<file path="src/rtl/wrb_port_arbiter.sv">
// wrb_port_arbiter: shares the register-file write port between the pipeline and the divider.
// Divider results queue in a small FIFO; a starvation FSM stalls the pipeline so the FIFO can drain.
module wrb_port_arbiter #(
  parameter int DIV_BUF_DEPTH = 2,
  parameter int STARVE_LIMIT  = 4,
  parameter int RADDR_W       = 5,
  parameter int XLEN          = 32
) (
  input  logic               clk,
  input  logic               rst_n,
  input  logic               pipe_wr_req_i,
  input  logic [RADDR_W-1:0] pipe_rd_addr_i,
  input  logic [XLEN-1:0]    pipe_rd_data_i,
  input  logic               div_valid_i,
  input  logic [RADDR_W-1:0] div_rd_addr_i,
  input  logic [XLEN-1:0]    div_data_i,
  output logic               div_ready_o,
  output logic               rf_wr_en_o,
  output logic [RADDR_W-1:0] rf_wr_addr_o,
  output logic [XLEN-1:0]    rf_wr_data_o,
  output logic               rf_wr_src_o,
  output logic               pipe_stall_o,
  input  logic [RADDR_W-1:0] lookup_rd_i,
  output logic               pend_hit_o
);

  localparam int AW = $clog2(DIV_BUF_DEPTH);
  localparam int CW = AW + 1;
  localparam int SW = $clog2(STARVE_LIMIT + 1);

  typedef enum logic {NORMAL, FORCE} state_t;

  state_t state;
  state_t state_nxt;

  logic [RADDR_W-1:0] addr_mem [DIV_BUF_DEPTH];
  logic [XLEN-1:0]    data_mem [DIV_BUF_DEPTH];

  logic [AW-1:0] rd_ptr;
  logic [AW-1:0] wr_ptr;
  logic [CW-1:0] count;
  logic [CW-1:0] count_nxt;
  logic [SW-1:0] starve_cnt;
  logic [SW-1:0] starve_nxt;
  logic          ready_q;

  logic empty;
  logic full;
  logic div_acc;
  logic div_live;
  logic pipe_sel;
  logic fifo_sel;
  logic byp_sel;
  logic push;
  logic pop;
  logic pend_hit;

  assign empty     = (count == '0);
  assign full      = (count == CW'(DIV_BUF_DEPTH));
  assign div_acc   = div_valid_i & ready_q;
  assign div_live  = div_acc & (div_rd_addr_i != '0);
  assign pipe_sel  = pipe_wr_req_i & (pipe_rd_addr_i != '0);
  assign fifo_sel  = ~pipe_sel & ~empty;
  assign byp_sel   = ~pipe_sel & empty & div_live;
  assign pop       = fifo_sel;
  assign push      = div_live & ~byp_sel;
  assign count_nxt = count + CW'(push) - CW'(pop);

  assign div_ready_o = ready_q;

  // A non-empty FIFO that did not pop this cycle counts as blocked
  always_comb begin
    starve_nxt = starve_cnt;
    if (pop || empty)
      starve_nxt = '0;
    else if (starve_cnt < SW'(STARVE_LIMIT))
      starve_nxt = starve_cnt + SW'(1);
  end

  always_ff @(posedge clk or negedge rst_n) begin
    if (!rst_n) begin
      rd_ptr     <= '0;
      wr_ptr     <= '0;
      count      <= '0;
      starve_cnt <= '0;
      ready_q    <= 1'b0;
      for (int i = 0; i < DIV_BUF_DEPTH; i++) begin
        addr_mem[i] <= '0;
        data_mem[i] <= '0;
      end
    end else begin
      if (push) begin
        addr_mem[wr_ptr] <= div_rd_addr_i;
        data_mem[wr_ptr] <= div_data_i;
        wr_ptr           <= wr_ptr + AW'(1);
      end
      if (pop)
        rd_ptr <= rd_ptr + AW'(1);
      count      <= count_nxt;
      starve_cnt <= starve_nxt;
      ready_q    <= (count_nxt < CW'(DIV_BUF_DEPTH));
    end
  end

  always_ff @(posedge clk or negedge rst_n) begin
    if (!rst_n)
      state <= NORMAL;
    else
      state <= state_nxt;
  end

  always_comb begin
    state_nxt = state;
    unique case (state)
      NORMAL:
        if ((starve_nxt >= SW'(STARVE_LIMIT)) ||
            (full && div_valid_i))
          state_nxt = FORCE;
      FORCE:
        if (count_nxt == '0)
          state_nxt = NORMAL;
    endcase
  end

  always_comb begin
    pipe_stall_o = (state == FORCE);
  end

  always_comb begin
    rf_wr_en_o   = 1'b0;
    rf_wr_addr_o = '0;
    rf_wr_data_o = '0;
    rf_wr_src_o  = 1'b0;
    unique case (1'b1)
      pipe_sel: begin
        rf_wr_en_o   = 1'b1;
        rf_wr_addr_o = pipe_rd_addr_i;
        rf_wr_data_o = pipe_rd_data_i;
      end
      fifo_sel: begin
        rf_wr_en_o   = 1'b1;
        rf_wr_addr_o = addr_mem[rd_ptr];
        rf_wr_data_o = data_mem[rd_ptr];
        rf_wr_src_o  = 1'b1;
      end
      byp_sel: begin
        rf_wr_en_o   = 1'b1;
        rf_wr_addr_o = div_rd_addr_i;
        rf_wr_data_o = div_data_i;
        rf_wr_src_o  = 1'b1;
      end
      default: ;
    endcase
  end

  // Queued entries plus an accepted result that is about to be queued
  always_comb begin
    pend_hit = push && (div_rd_addr_i == lookup_rd_i);
    for (int i = 0; i < DIV_BUF_DEPTH; i++)
      if ((CW'(i) < count) &&
          (addr_mem[rd_ptr + AW'(i)] == lookup_rd_i))
        pend_hit = 1'b1;
  end

  assign pend_hit_o = (lookup_rd_i != '0) & pend_hit;

endmodule
</file>
<file path="config.mk">
export PLATFORM = ihp-sg13g2
export DESIGN_NAME = wrb_port_arbiter
export DESIGN_NICKNAME = d
export VERILOG_FILES = /design/src/rtl/wrb_port_arbiter.sv
export SDC_FILE = /design/constraint.sdc
export NUM_CORES = 1
export LEC_CHECK = 0
export ABC_CLOCK_PERIOD_IN_PS = 1300
export BUFFER_PORTS_ARGS = -buffer_cell sg13g2_buf_4
export CORE_MARGIN = 18
export CORE_UTILIZATION = 35
export CTS_BUF_LIST = sg13g2_buf_4
export CTS_CLUSTER_DIAMETER = 80
export DETAILED_ROUTE_END_ITERATION = 10
export GPL_TIMING_DRIVEN = 0
export HOLD_SLACK_MARGIN = 0.1
export PLACE_DENSITY = 0.56
export RECOVER_POWER = 100
export SYNTH_ARGS = -nofsm -noshare
export SYNTH_HDL_FRONTEND = slang
export SYNTH_SLANG_ARGS = --single-unit
</file>
<file path="constraint.sdc">
create_clock -name clk -period 1.3 [get_ports clk]
set_clock_uncertainty 0.1 [all_clocks]
set_input_delay 0.195 -clock clk [delete_from_list [all_inputs] [get_ports clk]]
set_output_delay 0.195 -clock clk [all_outputs]
set_load 0.01 [all_outputs]
</file>
<file path="ihp-sg13g2_excerpts/config.mk">
# Some lines of ihp-sg13g2/config.mk
# The design's config.mk overrides what is set with ?=.
export DONT_USE_CELLS += \
sg13g2_lgcp_1 \
sg13g2_sighold \
sg13g2_slgcp_1 \
sg13g2_dfrbp_2
export MIN_ROUTING_LAYER    ?= Metal2
export MAX_ROUTING_LAYER    ?= Metal5
</file>
<file path="ihp-sg13g2_excerpts/tech.lef">
# Some lines of ihp-sg13g2/lef/sg13g2_tech.lef
LAYER Metal1
  TYPE ROUTING ;
  DIRECTION HORIZONTAL ;
  PITCH 0.42 ;
  WIDTH 0.16 ;
END Metal1
LAYER Metal2
  TYPE ROUTING ;
  DIRECTION VERTICAL ;
  PITCH 0.48 ;
  WIDTH 0.20 ;
END Metal2
LAYER Metal3
  TYPE ROUTING ;
  DIRECTION HORIZONTAL ;
  PITCH 0.42 ;
  WIDTH 0.20 ;
END Metal3
LAYER Metal4
  TYPE ROUTING ;
  DIRECTION VERTICAL ;
  PITCH 0.48 ;
  WIDTH 0.20 ;
END Metal4
LAYER Metal5
  TYPE ROUTING ;
  DIRECTION HORIZONTAL ;
  PITCH 0.42 ;
  WIDTH 0.20 ;
END Metal5
# Some lines of ihp-sg13g2/lef/sg13g2_stdcell.lef
SITE CoreSite
  CLASS CORE ;
  SIZE 0.48 BY 3.78 ;
END CoreSite
</file>
<file path="ihp-sg13g2_excerpts/setRC.tcl">
# Some lines of ihp-sg13g2/setRC.tcl
# Resistance in kohm and capacitance in pF, per um of wire. Final timing uses extracted values instead.
set_layer_rc -layer Metal2 -resistance 2.53519E-03 -capacitance 1.69121E-04
set_layer_rc -layer Metal3 -resistance 1.54329E-03 -capacitance 1.82832E-04
set_layer_rc -layer Metal4 -resistance 6.31424E-04 -capacitance 1.66454E-04
set_layer_rc -layer Metal5 -resistance 6.84051E-04 -capacitance 8.57431E-05
set_wire_rc -signal -resistance 2.07259E-03 -capacitance 1.73072E-04
set_wire_rc -clock -resistance 2.48603E-03 -capacitance 1.44812E-04
</file>
<file path="ihp-sg13g2_excerpts/cells.lib">
/* Excerpt of the cell library that the flow read, with its values unchanged. Cells: for some kinds
   of gate, the type with the most total area after synthesis (run 1). It also covers part of the
   worst setup path after synthesis (run 1). Some of that path's arcs have their delay table, with
   only the index points near the path's slews and loads. Of an arc's conditions, only those that
   set its delay on the path are kept. The other tables are samples, cut to their first index
   points. Everything else is left out. */
/* ihp-sg13g2/lib/sg13g2_stdcell_typ_1p20V_25C.lib */
library (sg13g2_stdcell_typ_1p20V_25C) {
  delay_model : table_lookup;
  capacitive_load_unit (1,pf);
  leakage_power_unit : "1pW";
  time_unit : "1ns";
  voltage_unit : "1V";
  input_threshold_pct_fall : 50;
  input_threshold_pct_rise : 50;
  nom_temperature : 25;
  nom_voltage : 1.2;
  output_threshold_pct_fall : 50;
  output_threshold_pct_rise : 50;
  slew_lower_threshold_pct_fall : 20;
  slew_lower_threshold_pct_rise : 20;
  slew_upper_threshold_pct_fall : 80;
  slew_upper_threshold_pct_rise : 80;
  operating_conditions (sg13g2_stdcell_typ_1p20V_25C) {
    process : 1;
    temperature : 25;
    voltage : 1.2;
  }
  lu_table_template (TIMING_DELAY_7x7ds1) {
    variable_1 : input_net_transition;
    variable_2 : total_output_net_capacitance;
  }
  power_lut_template (passive_POWER_7x1ds1) {
    variable_1 : input_transition_time;
  }
  cell (sg13g2_a221oi_1) {
    area : 14.5152;
    cell_leakage_power : 157.856;
    pin (Y) {
      direction : "output";
      function : "!((A1*A2)+(B1*B2)+C1)";
      max_capacitance : 0.3;
      timing () {
        related_pin : "B1";
        timing_sense : negative_unate;
        timing_type : combinational;
        when : "(A1 * !A2 * B2 * !C1)";
        cell_rise (TIMING_DELAY_7x7ds1) {
          index_1 ("0.0186, 0.0966");
          index_2 ("0.001, 0.0234, 0.039");
          values ( \
            "0.0954356, 0.296232, 0.433787", \
            "0.122105, 0.32595, 0.464102" \
          );
        }
      }
    }
    pin (A1) {
      direction : "input";
      capacitance : 0.00296655;
    }
    pin (A2) {
      direction : "input";
      capacitance : 0.00300247;
    }
    pin (B1) {
      direction : "input";
      capacitance : 0.00292453;
    }
    pin (B2) {
      direction : "input";
      capacitance : 0.00302059;
    }
    pin (C1) {
      direction : "input";
      capacitance : 0.0028559;
    }
  }
  cell (sg13g2_buf_4) {
    area : 14.5152;
    pin (X) {
      direction : "output";
      function : "A";
      max_capacitance : 1.2;
      timing () {
        related_pin : "A";
        timing_sense : positive_unate;
        timing_type : combinational;
        cell_fall (TIMING_DELAY_7x7ds1) {
          index_1 ("0.0186, 0.0966");
          index_2 ("0.001, 0.0936");
          values ( \
            "0.0624446, 0.126646", \
            "0.0998451, 0.165055" \
          );
        }
      }
    }
    pin (A) {
      direction : "input";
      capacitance : 0.00370215;
    }
  }
  cell (sg13g2_dfrbpq_1) {
    area : 48.9888;
    cell_leakage_power : 510.516;
    pin (Q) {
      direction : "output";
      function : "IQ";
      max_capacitance : 0.3;
    }
    pin (CLK) {
      direction : "input";
      capacitance : 0.00276968;
      internal_power () {
        rise_power (passive_POWER_7x1ds1) {
          index_1 ("0.0186, 0.0966, 0.174");
          values ( \
            "0.0110468, 0.0106605, 0.0106869" \
          );
        }
      }
    }
    pin (D) {
      direction : "input";
      capacitance : 0.00141962;
    }
    pin (RESET_B) {
      direction : "input";
      capacitance : 0.00508666;
    }
    ff (IQ,IQN) {
      clear : "RESET_B'";
      clocked_on : "CLK";
      next_state : "D";
    }
  }
  cell (sg13g2_inv_1) {
    area : 5.4432;
    pin (Y) {
      direction : "output";
      function : "!(A)";
      max_capacitance : 0.3;
      timing () {
        related_pin : "A";
        timing_sense : negative_unate;
        timing_type : combinational;
        cell_fall (TIMING_DELAY_7x7ds1) {
          index_1 ("0.0186, 0.0966, 0.174");
          index_2 ("0.001, 0.0234, 0.039");
          values ( \
            "0.0198838, 0.0721482, 0.106608", \
            "0.0396842, 0.11785, 0.155482", \
            "0.0504068, 0.151895, 0.196172" \
          );
        }
      }
    }
    pin (A) {
      direction : "input";
      capacitance : 0.00286745;
    }
  }
  cell (sg13g2_mux2_1) {
    area : 18.144;
    cell_leakage_power : 246.339;
    pin (X) {
      direction : "output";
      function : "(!S*A0)+(S*A1)";
      max_capacitance : 0.3;
    }
    pin (A0) {
      direction : "input";
      capacitance : 0.00278055;
    }
    pin (A1) {
      direction : "input";
      capacitance : 0.00288461;
    }
    pin (S) {
      direction : "input";
      capacitance : 0.00505031;
    }
  }
  cell (sg13g2_nor3_1) {
    area : 9.072;
    cell_leakage_power : 95.0841;
    pin (Y) {
      direction : "output";
      function : "!(A+B+C)";
      max_capacitance : 0.3;
      timing () {
        related_pin : "C";
        timing_sense : negative_unate;
        timing_type : combinational;
        cell_fall (TIMING_DELAY_7x7ds1) {
          index_1 ("0.0186, 0.0966");
          index_2 ("0.001, 0.0234");
          values ( \
            "0.0238641, 0.073307", \
            "0.0474234, 0.119443" \
          );
        }
      }
    }
    pin (A) {
      direction : "input";
      capacitance : 0.00301098;
    }
    pin (B) {
      direction : "input";
      capacitance : 0.00302226;
    }
    pin (C) {
      direction : "input";
      capacitance : 0.00289876;
    }
  }
  cell (sg13g2_o21ai_1) {
    area : 9.072;
    pin (Y) {
      direction : "output";
      function : "!((A1+A2)*B1)";
      max_capacitance : 0.3;
      timing () {
        related_pin : "A2";
        timing_sense : negative_unate;
        timing_type : combinational;
        cell_rise (TIMING_DELAY_7x7ds1) {
          index_1 ("0.0186, 0.0966");
          index_2 ("0.001, 0.0234");
          values ( \
            "0.0584838, 0.216364", \
            "0.0878974, 0.251992" \
          );
        }
      }
    }
    pin (A1) {
      direction : "input";
      capacitance : 0.00337155;
    }
    pin (A2) {
      direction : "input";
      capacitance : 0.0033406;
    }
    pin (B1) {
      direction : "input";
      capacitance : 0.00320963;
    }
  }
  cell (sg13g2_or4_1) {
    area : 14.5152;
    pin (X) {
      direction : "output";
      function : "(A+B+C+D)";
      max_capacitance : 0.3;
      timing () {
        related_pin : "A";
        timing_sense : positive_unate;
        timing_type : combinational;
        cell_fall (TIMING_DELAY_7x7ds1) {
          index_1 ("0.0186, 0.0966");
          index_2 ("0.001, 0.0234");
          values ( \
            "0.186325, 0.273292", \
            "0.21251, 0.299456" \
          );
        }
      }
    }
    pin (A) {
      direction : "input";
      capacitance : 0.00258785;
    }
    pin (B) {
      direction : "input";
      capacitance : 0.00249715;
    }
    pin (C) {
      direction : "input";
      capacitance : 0.00246439;
    }
    pin (D) {
      direction : "input";
      capacitance : 0.00238229;
    }
  }
}
</file>
The excerpt's cells in the synthesized netlist (run 1)
Instances and area
  dfrbpq_1: number 83, total area 4066.1 um^2
  mux2_1: number 85, total area 1542.2 um^2
  a221oi_1: number 32, total area 464.5 um^2
  nor3_1: number 35, total area 317.5 um^2
  inv_1: number 36, total area 196.0 um^2
  buf_4: number 6, total area 87.1 um^2
  o21ai_1: number 5, total area 45.4 um^2
  or4_1: number 1, total area 14.5 um^2
  types not in the excerpt (23): number 161, total area 1797.8 um^2
  total: number 444, total area 8531.1 um^2

Cell delays on the worst setup path before layout (run 1)
No wires, ideal clock.
Start of the path
  path kind: input to output
  arrival at the input port: 0.1950 ns
Arc by arc
  or4_1: arc A to X, transitions fall to fall, slew at the input 0.0000 ns, output load 0.0032 pF, cell delay 0.1884 ns
  o21ai_1: arc A2 to Y, transitions fall to rise, slew at the input 0.0426 ns, output load 0.0039 pF, cell delay 0.0879 ns
  buf_4: arc A to X, transitions rise to rise, slew at the input 0.0780 ns, output load 0.0270 pF, cell delay 0.1241 ns
  nor3_1: arc C to Y, transitions rise to fall, slew at the input 0.0459 ns, output load 0.0036 pF, cell delay 0.0386 ns
  buf_4: arc A to X, transitions fall to fall, slew at the input 0.0401 ns, output load 0.0312 pF, cell delay 0.0938 ns
  buf_4: arc A to X, transitions fall to fall, slew at the input 0.0389 ns, output load 0.0293 pF, cell delay 0.0919 ns
  a221oi_1: arc B1 to Y, transitions fall to rise, slew at the input 0.0376 ns, output load 0.0029 pF, cell delay 0.1192 ns
  inv_1: arc A to Y, transitions rise to fall, slew at the input 0.1075 ns, output load 0.0100 pF, cell delay 0.0739 ns
End of the path
  arrival: 1.0129 ns
  required time: 1.0050 ns
  setup slack: -0.0079 ns

==> results.txt, run 1 <==
status = complete, but fails checks
failing checks = max-fanout violations, negative setup slack
Cell Area, Synth = 8531 sq um
Worst-path clk slew = 50 ps
Area growth syn-to-layout = 65.82%
maximum vdd drop = 32.15 mV
Reg-to-Reg End = data_mem[62]
share of the synthesized area in the top cell type = 0.4766
Layout fillers = 1180
max cap viols = 0
H-tree depth = 4
Synth Register Bits = 83
cell at the root of the clock tree = buf_4
R2R setup slack = -290 ps
Ports = 125
Required @ worst endpoint = 1000 ps
final net count = 802
Synth cell types = 31
Metal4 WL = 446 um
share of cells above drive strength 1 = 0.4301
leading area contributor after synthesis = dfrbpq_1
Avg Inst Size Synth = 19.21 sq um
grt total ovfl = 0
crit path max fanout = 7
Die Y = 192.1 um
first-pass GRT wire length = 34.03 mm
crit path kind = reg -> out
TritonCTS clock tree = built
wire length per cell = 31.61 um
core area = 24100 sq um
startpoint types = flop
setup TNS = -29620 ps
clock tree buffer depth = 2
reg2reg start = div_ready_o
diode count = 0
vias = 4345
Detail Route Antenna Nets = 0
drt via density = 5.952
Num Clock Sinks = 83
Slew Viols, Final = 0
starting density of the core = 0.3540
vias in the first global route = 4661
Worst Setup Slack, final = -403.5 ps
TritonRoute pass-1 iters = 4
chip width = 192.1 um
fmax = 587.0 MHz
pin count of the biggest net entering global routing = 17
DP Worst Slack = -1071 ps
num tapcells = 0
Metal3 wire length = 10.13 mm
Post-Route WL = 23.07 mm
IO Port Bufs = 124
Slew HR = 0.8459
worst slew pin tran = 386.4 ps
Yosys warnings = 1
WL Metal2 = 12.50 mm
max-fanout violation count = 1
Worst Setup EP = pend_hit_o
initial antenna violation count = 0
sequential share of the synthesized area = 0.4766
crit end category = output pin
die area = 36910 sq um
drt drc = 0
GP Congestion = 0.5289
worst skew pair latency = 290 ps
unrepaired setup endpoints after global routing = true
worst r2r path cells = 12
shortest period the worst path allows = 1703 ps
Initial DRC Count = 202
Tcrit/Tclk final = 1.310
leakage = 791.9 nW
syn nets = 527
num rows = 41
pwr/cell area = 1010 nW/um^2
top cells by area, synth = dfrbpq_1, mux2_1, a221oi_1
Arrival @ worst endpoint = 1410 ps
Setup crit start = rd_ptr
Num CTS Buffers = 17
Hold Fails Final Rpt = 0
final setup vio count = 114
GRT Overall Usage = 0.08131
Worst Hold Class = reg -> reg
DP HPWL = 16.58 mm
Syn Inst Count = 444
-- worst max-delay path, stage by stage (launching register included) --
cell and delay (ps):
dfrbpq_2 210, buf_8 80, buf_16 70, mux2_1 170
xor2_1 120, nor4_2 170, nand4_1 130, nand3_1 70
buf_4 100
-- kinds of logic (layout without fill, tap and decap cells) --
kind of cell	Yosys count	after routing	synth area share
multiplexers	85	85	0.1808
AO/OA/AOI/OAI	81	81	0.1097
flip-flops	83	83	0.4766
AND/OR/NAND/NOR	106	106	0.1146
buffers and inverters	70	356	0.08592
XOR/XNOR	19	19	0.03233
-- repair_timing --
action,in CTS,in global routing
resized for setup,172,119
hold buffers,38,0
endpoints found under the hold margin,75,0
setup buffers,20,34
pin swaps,18,18
endpoints found under the setup margin,114,114
-- worst min-delay path by stage --
stage	slack (ps)	from	depth (start not counted)	to
after global placement	190	wr_ptr	1	wr_ptr
after CTS	220	count[0]	1	count[0]
after floorplan	180	wr_ptr	1	wr_ptr
final	220	data_mem[46]	1	data_mem[46]
after global routing	230	data_mem[59]	1	data_mem[59]
after detailed placement	200	wr_ptr	1	wr_ptr
-- registers in the layout (all words and copies together), names as in the netlist --
name,count
pipe_stall_o,1
count,2
rd_ptr,1
starve_cnt,3
addr_mem,10
div_ready_o,1
wr_ptr,1
data_mem,64
-- metal layers --
layer / up-vias / share of wire / global-route usage
Metal5: - / 0 / 0
Metal4: 0 / 0.019 / 0
Metal3: 76 / 0.44 / 0.1318
Metal2: 2042 / 0.54 / 0.2008
Metal1: 2227 / - / -
-- metrics by stage --
| stage | power (mW) | util | instance area (sq um) | hold slack [ps] | std cells |
|---|---|---|---|---|---|
| 5_1_grt | 14.98 | 0.5869 | 14150 | 228.5 | 730 |
| 6_report | 14.29 | 0.5869 | 14150 | 219.3 | 730 |
| 4_1_cts | 13.01 | 0.5378 | 12960 | 220.1 | 702 |
| 3_5_place_dp | 10.38 | 0.4438 | 10700 | 198.5 | 615 |
| 2_1_floorplan | 8.613 | - | 8557 | 175.4 | 444 |
| 3_3_place_gp | 10.09 | 0.4297 | 10360 | 187.1 | 568 |
-- final cells by class --
| class | instances | area [sq um] | area share |
|---|---|---|---|
| repair buffers | 260 | 4505 | 0.3185 |
| multi-input cells | 291 | 4208 | 0.2974 |
| flip-flops and latches | 83 | 4070 | 0.2877 |
| plain buffers | 30 | 840.1 | 0.05938 |
| clock buffers | 17 | 246.8 | 0.01744 |
| inverters | 36 | 206.8 | 0.01462 |
| clock inverters | 13 | 70.76 | 0.005002 |
-- report_power, final --
part	switching, mW	internal [mW]	total, mW
Combinational	2.71	4.75	7.46
Clock	0.628	0.508	1.14
Sequential	0.505	5.19	5.70
Total	3.84	10.4	14.3
-- synthesized netlist by cell type --
cell type / count
nor2_2: 1
a22oi_1: 6
buf_2: 7
nor3_1: 35
nand2_1: 14
buf_8: 5
o21ai_1: 5
buf_1: 12
or4_1: 1
nor2_1: 2
a21oi_2: 2
a221oi_1: 32
inv_1: 36
and3_1: 1
mux2_1: 85
a21oi_1: 35
nand2b_1: 1
buf_16: 4
and4_1: 1
xor2_1: 10
nand4_1: 3
and2_1: 3
nor2b_1: 34
nor2b_2: 1
dfrbpq_1: 83
nor4_1: 4
nor4_2: 1
nand3_1: 4
buf_4: 6
xnor2_1: 9
a21o_2: 1
-- cells in the final DEF (no fill, tap or decap), drive strengths merged --
| cell type | Yosys | routed |
|---|---|---|
| mux2 | 85 | 85 |
| dlygate4sd2 | 0 | 2 |
| xor2 | 10 | 10 |
| nand4 | 3 | 3 |
| o21ai | 5 | 5 |
| and2 | 3 | 3 |
| and3 | 1 | 1 |
| nor4 | 5 | 5 |
| nor2b | 35 | 35 |
| a221oi | 32 | 32 |
| a21oi | 37 | 37 |
| or4 | 1 | 1 |
| dfrbpq | 83 | 83 |
| a22oi | 6 | 6 |
| nand2 | 14 | 14 |
| a21o | 1 | 1 |
| nand3 | 4 | 4 |
| dlygate4sd3 | 0 | 38 |
| buf | 34 | 267 |
| nor2 | 3 | 3 |
| nand2b | 1 | 1 |
| and4 | 1 | 1 |
| xnor2 | 9 | 9 |
| nor3 | 35 | 35 |
| inv | 36 | 49 |
Power figures use the tool's default switching activity.
==> run 2: changes to the inputs <==
--- a/config.mk
+++ b/config.mk
@@ -8,13 +8,13 @@
 export ABC_CLOCK_PERIOD_IN_PS = 1300
 export BUFFER_PORTS_ARGS = -buffer_cell sg13g2_buf_4
 export CORE_MARGIN = 18
-export CORE_UTILIZATION = 35
+export CORE_UTILIZATION = 56
 export CTS_BUF_LIST = sg13g2_buf_4
 export CTS_CLUSTER_DIAMETER = 80
 export DETAILED_ROUTE_END_ITERATION = 10
 export GPL_TIMING_DRIVEN = 0
 export HOLD_SLACK_MARGIN = 0.1
-export PLACE_DENSITY = 0.56
+export PLACE_DENSITY = 0.84
 export RECOVER_POWER = 100
 export SYNTH_ARGS = -nofsm -noshare
 export SYNTH_HDL_FRONTEND = slang
==> constraint.sdc (replaced) <==
create_clock -name clk -period 1.3 [get_ports clk]
set_clock_uncertainty 0.1 [all_clocks]
set_input_delay 0.195 -clock clk [delete_from_list [all_inputs] [get_ports clk]]
set_output_delay 0.195 -clock clk [all_outputs]
set_load 0.1 [all_outputs]
==> results.txt, run 2 <==
post-GRT worst EP = pend_hit_o
Cell Area, Synth = 8531 sq um
clock tree buffer depth = 2
Post-synth top cells = mux2_1, dfrbpq_1, inv_1
Ports = 125
count leader, synth = mux2_1
Synth cell types = 31
chip width = 159.4 um
pin count of the biggest net entering global routing = 17
leading area contributor after synthesis = dfrbpq_1
Die Y = 159.4 um
share of the synthesized area in the top cell type = 0.4766
Num Clock Sinks = 83
ys flop type = dfrbpq_1
Avg Inst Size Synth = 19.21 sq um
DP Worst Slack = -992.5 ps
status = aborted with a tool error
Yosys warnings = 1
syn nets = 527
starting density of the core = 0.5740
top cells by area, synth = dfrbpq_1, mux2_1, a221oi_1
tool error = [ERROR DPL-0038] Utilization greater than 100%, impossible to legalize
worst endpoint type = primary output
num rows = 32
Syn Inst Count = 444
DP Area = 10910 sq um
Synth Register Bits = 83
GP Congestion = 0.5576
H-tree depth = 4
sequential share of the synthesized area = 0.4766
Num CTS Buffers = 17
DP HPWL = 16.00 mm
IO Port Bufs = 124
Failed at = 5_1_grt
cell at the root of the clock tree = buf_4
-- run 2: cell counts after synthesis --
No cell type changed its count.
-- run 2: cell families after synthesis --
kind of cell / Yosys count / share of synthesized area
AOI/OAI and AO/OA: 81 / 0.1097
xor gates and xnor gates: 19 / 0.03233
buffers and inverters: 70 / 0.08592
DFF: 83 / 0.4766
muxes: 85 / 0.1808
and+or+nand+nor: 106 / 0.1146
-- run 2: per-stage QoR --
stage	setup TNS, ps	std cells
detailed placement	-90580	614
global placement	-22080	568
floorplan	-8765	444
CTS	-23340	712
-- run 2: timing repair --
item                       4_1_cts
setup buffers                   35
hold endpoints to repair        75
hold buffers                    38
resized for setup              257
setup endpoints to repair      113
pin swaps                       32
==> run 3: changes to the inputs <==
--- a/config.mk
+++ b/config.mk
@@ -8,13 +8,10 @@
 export ABC_CLOCK_PERIOD_IN_PS = 1300
 export BUFFER_PORTS_ARGS = -buffer_cell sg13g2_buf_4
 export CORE_MARGIN = 18
-export CORE_UTILIZATION = 56
-export CTS_BUF_LIST = sg13g2_buf_4
-export CTS_CLUSTER_DIAMETER = 80
+export CORE_UTILIZATION = 40
 export DETAILED_ROUTE_END_ITERATION = 10
 export GPL_TIMING_DRIVEN = 0
-export HOLD_SLACK_MARGIN = 0.1
-export PLACE_DENSITY = 0.84
+export PLACE_DENSITY_LB_ADDON = 0.15
 export RECOVER_POWER = 100
 export SYNTH_ARGS = -nofsm -noshare
 export SYNTH_HDL_FRONTEND = slang
==> results.txt, run 3 (synthesis gave the netlist of run 1 again) <==
DP HPWL = 16.50 mm
Flop pwr share = 0.314
num rows = 38
startpoint types = flop
core area = 20890 sq um
post-route insts no fill = 721
unrepaired setup endpoints after global routing = true
final setup vio count = 117
fmax = 568.7 MHz
top flop regs = data_mem x64, addr_mem x10, starve_cnt x3
crit end category = output pin
post-layout util = 0.7218
starting density of the core = 0.4084
Hold Fails Final Rpt = 0
clock tree buffer depth = 2
shortest period the worst path allows = 1758 ps
TritonCTS clock tree = built
commonest non-fill, non-tap cell in the layout = buf_4
first-pass GRT wire length = 34.75 mm
switching share of power = 0.3133
drt via density = 5.922
drt drc = 0
worst slew pin tran = 417.3 ps
vias in the first global route = 4816
GP Congestion = 0.5581
max-fanout violation count = 1
grt total ovfl = 0
final net count = 793
initial antenna violation count = 0
failing checks = max-fanout violations, negative setup slack
worst skew pair latency = 290 ps
Post-Route WL = 22.46 mm
TritonRoute pass-1 iters = 4
num tapcells = 0
Required @ worst endpoint = 1000 ps
status = complete, but fails checks
Slew Viols, Final = 0
Worst-path clk slew = 30 ps
final hold slack = 14.54 ps
Sw Pwr = 5.682 mW
die area = 33140 sq um
Slew HR = 0.8336
IO Port Bufs = 124
max reg flops = 64
leakage = 580.6 nW
setup TNS = -40950 ps
Area growth syn-to-layout = 76.75%
chip width = 182.0 um
Arrival @ worst endpoint = 1460 ps
max cap viols = 0
cell at the root of the clock tree = buf_8
Detail Route Antenna Nets = 0
diode count = 0
Clk pwr share = 0.151
wire length per cell = 31.14 um
Most flops, register = data_mem
crit path max fanout = 8
crit path kind = reg -> out
pwr/cell area = 1203 nW/um^2
Worst Setup Slack, final = -458.3 ps
H-tree depth = 4
R2R setup slack = -410 ps
Num Clock Sinks = 83
Ports = 125
Cells after DPL = 615
pin count of the biggest net entering global routing = 17
maximum vdd drop = 54.10 mV
Num CTS Buffers = 17
Tcrit/Tclk final = 1.353
Initial DRC Count = 172
vias = 4270
share of cells above drive strength 1 = 0.4313
Internal = 12.46 mW
GRT Overall Usage = 0.09192
most frequent cells in the layout = buf_4, mux2_1, dfrbpq_1
Worst Hold Class = in -> reg
Die Y = 182.0 um
combinational share of power = 0.535
==> run 3: final timing paths <==
path	start	cells past startpoint	endpoint
max	div_ready_o	11	rf_wr_data_o[13]
min	div_data_i[19]	2	data_mem[51]
max reg2reg	div_ready_o	17	data_mem[28]
min reg2reg	data_mem[52]	1	data_mem[52]
max in group asynchronous	rst_n	4	data_mem[34]
min in group asynchronous	rst_n	2	data_mem[63]
==> run 3: power groups by stage <==
stage	Combinational, mW	Clock, mW	Sequential [mW]
finish	9.71	2.73	5.70
global route	10.1	2.88	5.81
CTS	9.44	2.75	5.70
detailed placement	6.56	0	5.67
global placement	6.30	0	5.62
floorplan	4.84	0	5.62
==> run 3: routing by layer <==
layer | wire [um] | up-vias | track usage
Metal5 | 0 | - | 0
Metal2 | 12560 | 1998 | 0.2340
Metal4 | 324 | 0 | 0.0005432
Metal3 | 9568 | 61 | 0.1437
Metal1 | - | 2211 | -
==> run 3: area by class of cell <==
type                            instances  area [sq um]
Buffer                                 30         807.4
Clock buffer                           17         749.3
Clock inverter                         13         70.76
Fill cell                             820          5812
Inverter                               36         346.6
Multi-Input combinational cell        291          3983
Sequential cell                        83          4072
Timing Repair Buffer                  251          5051
==> run 3: timing repair <==
action	4_1_cts	5_1_grt
gates resized for setup	249	27
setup buffers	35	17
hold endpoints to repair	59	2
endpoints found under the setup margin	111	119
hold buffers	31	2
pin swaps	36	18
==> run 3: per-stage QoR <==
stage	area [sq um]	setup WS, ps	power (mW)
after global placement	10570	-414.7	11.92
after detailed placement	10920	-1005	12.23
final	15080	-458.3	18.14
after floorplan	8774	-346.8	10.46
after global routing	15080	-549.8	18.83
after CTS	14760	-476.5	17.89
==> run 3: worst max-delay path, stage by stage, from the launching register on <==
cell      delay [ps]
dfrbpq_2         180
and2_1            70
o21ai_1           40
buf_4            120
nor3_2            40
buf_2            100
buf_16            80
buf_16            70
buf_16            70
a221oi_1         240
inv_4             70
buf_16           100
==> run 4: changes to the inputs <==
--- a/config.mk
+++ b/config.mk
@@ -5,10 +5,12 @@
 export SDC_FILE = /design/constraint.sdc
 export NUM_CORES = 1
 export LEC_CHECK = 0
+export ABC_AREA = 1
 export ABC_CLOCK_PERIOD_IN_PS = 1300
 export BUFFER_PORTS_ARGS = -buffer_cell sg13g2_buf_4
 export CORE_MARGIN = 18
 export CORE_UTILIZATION = 40
+export CTS_BUF_LIST = sg13g2_buf_4 sg13g2_buf_8 sg13g2_buf_16
 export DETAILED_ROUTE_END_ITERATION = 10
 export GPL_TIMING_DRIVEN = 0
 export PLACE_DENSITY_LB_ADDON = 0.15
==> results.txt, run 4 <==
max reg flops = 64
TritonCTS clock tree = built
setup TNS = -33850 ps
Tcrit/Tclk final = 1.337
Num Clock Sinks = 83
reg2reg start = div_ready_o
TritonRoute pass-1 iters = 6
GP Congestion = 0.5390
final net count = 850
pin count of the biggest net entering global routing = 17
crit path kind = reg -> out
worst skew pair latency = 290 ps
die area = 32820 sq um
Die Y = 181.2 um
Cell Area, Synth = 8428 sq um
drt via density = 5.864
sequential share of the synthesized area = 0.4825
cell at the root of the clock tree = buf_8
chip width = 181.2 um
Post-Route WL = 21.73 mm
crit end category = output pin
Setup crit start = div_ready_o
H-tree depth = 4
initial antenna violation count = 0
most used cell along the critical path = buf_16
Worst Setup Slack, final = -437.5 ps
Post-synth top cells = o21ai_1, nand2_1, dfrbpq_1
Worst-path clk slew = 30 ps
Initial DRC Count = 249
Worst Hold Class = in -> reg
top cells by area, synth = dfrbpq_1, o21ai_1, nand2_1
Largest stage delay, worst path = 190 ps
syn nets = 607
commonest non-fill, non-tap cell in the layout = o21ai_1
Slew HR = 0.9005
fin area = 13210 sq um
Arrival @ worst endpoint = 1440 ps
failing checks = max-fanout violations, negative setup slack
Most flops, register = data_mem
CP cell instances = nand2_2, nand2b_2, inv_2, nand3_1, buf_4, buf_16, buf_16, buf_16, o21ai_1, buf_8
worst r2r path cells = 20
max cap viols = 0
drt drc = 0
wire length per cell = 27.94 um
count leader, synth = o21ai_1
Avg Inst Size Synth = 16.08 sq um
top flop regs = data_mem x64, addr_mem x10, starve_cnt x3
Worst Setup EP = rf_wr_data_o[21]
worst slew pin tran = 249.6 ps
startpoint types = flop
Reg-to-Reg End = pipe_stall_o
leakage = 617.6 nW
Required @ worst endpoint = 1000 ps
Slew Viols, Final = 0
Syn Inst Count = 524
vias = 4562
DP Area = 10570 sq um
vias in the first global route = 4894
crit path max fanout = 8
ys flop type = dfrbpq_1
Ports = 125
starting density of the core = 0.4061
leading area contributor after synthesis = dfrbpq_1
Hold Fails Final Rpt = 0
Synth Register Bits = 83
Synth cell types = 25
fmax = 575.6 MHz
IO Port Bufs = 123
status = complete, but fails checks
R2R setup slack = -370 ps
pwr/cell area = 1141 nW/um^2
shortest period the worst path allows = 1737 ps
diode count = 0
Yosys warnings = 1
Detail Route Antenna Nets = 0
num rows = 38
first-pass GRT wire length = 33.44 mm
unrepaired setup endpoints after global routing = true
share of cells above drive strength 1 = 0.3188
Num CTS Buffers = 17
Area growth syn-to-layout = 56.68%
max-fanout violation count = 1
GRT Overall Usage = 0.08980
clock tree buffer depth = 2
grt total ovfl = 0
final setup vio count = 118
maximum vdd drop = 15.66 mV
most frequent cells in the layout = o21ai_1, buf_4, nand2_1
DP HPWL = 16.43 mm
core area = 20750 sq um
share of the synthesized area in the top cell type = 0.4825
Critical-path top delay cell = dfrbpq_2
num tapcells = 0
==> run 4: report_power, final <==
part / total (mW) / switching [mW] / internal (mW)
Clock: 2.72 / 0.845 / 1.87
Sequential: 5.44 / 0.389 / 5.05
Combinational: 6.91 / 3.65 / 3.26
==> run 4: worst min path at each step <==
stage / start / end / slack (ps) / cells past startpoint
3_5_place_dp: data_mem[39] / data_mem[39] / 180 / 2
6_report: div_data_i[29] / data_mem[29] / 9 / 3
3_3_place_gp: data_mem[61] / data_mem[61] / 180 / 2
2_1_floorplan: data_mem[41] / data_mem[41] / 170 / 2
5_1_grt: div_rd_addr_i[0] / addr_mem[5] / 0.3 / 3
4_1_cts: div_data_i[3] / data_mem[3] / 0.1 / 3
==> run 4: layout make-up <==
type                            instances  area, sq um
Buffer                                 32        751.2
Clock buffer                           17        749.3
Clock inverter                         13        70.76
Fill cell                            1006         7548
Inverter                               54        303.0
Multi-Input combinational cell        352         3540
Sequential cell                        83         4073
Timing Repair Buffer                  227         3718
==> run 4: metal layers <==
| layer | wire [um] | up-vias | track usage |
|---|---|---|---|
| Metal1 | - | 2345 | - |
| Metal2 | 11460 | 2122 | 0.2207 |
| Metal3 | 9804 | 93 | 0.1468 |
| Metal4 | 456 | 2 | 0.0001363 |
| Metal5 | 12 | - | 0 |
==> run 4: worst max-delay path: cells and delay by family (launching register included) <==
family	cells	cell delay [ps]
buf+inv	6	530
simple gates	3	280
flops	1	190
compound gates	1	130
==> run 4: kinds of logic (layout without fill, tap and decap cells) <==
| group | count (synthesis) | in the layout | share of synthesized area |
|---|---|---|---|
| compound gates | 165 | 165 | 0.1874 |
| xor+xnor | 16 | 16 | 0.02756 |
| buf+inv | 89 | 343 | 0.1029 |
| flops | 83 | 83 | 0.4825 |
| mux | 32 | 32 | 0.06890 |
| simple gates | 139 | 139 | 0.1307 |
==> run 4: repair_timing <==
| item | CTS | global route |
|---|---|---|
| hold buffers | 9 | 2 |
| setup buffers | 41 | 12 |
| hold endpoints to repair | 15 | 1 |
| gates resized for setup | 153 | 32 |
| pin swaps | 19 | 19 |
| setup endpoints to repair | 109 | 115 |
==> run 4: per-stage QoR <==
stage,worst slack (ps),power [mW],hold slack [ps],util,cells
final,-437.5,15.07,9.400,0.6363,778
after global routing,-548.2,15.72,0.3382,0.6363,778
after CTS,-412.9,14.95,0.1437,0.6246,771
after detailed placement,-722.6,10.82,180.8,0.5091,692
after global placement,-363.7,10.60,176.3,0.4934,647
after floorplan,-614.5,9.294,166.4,-,524
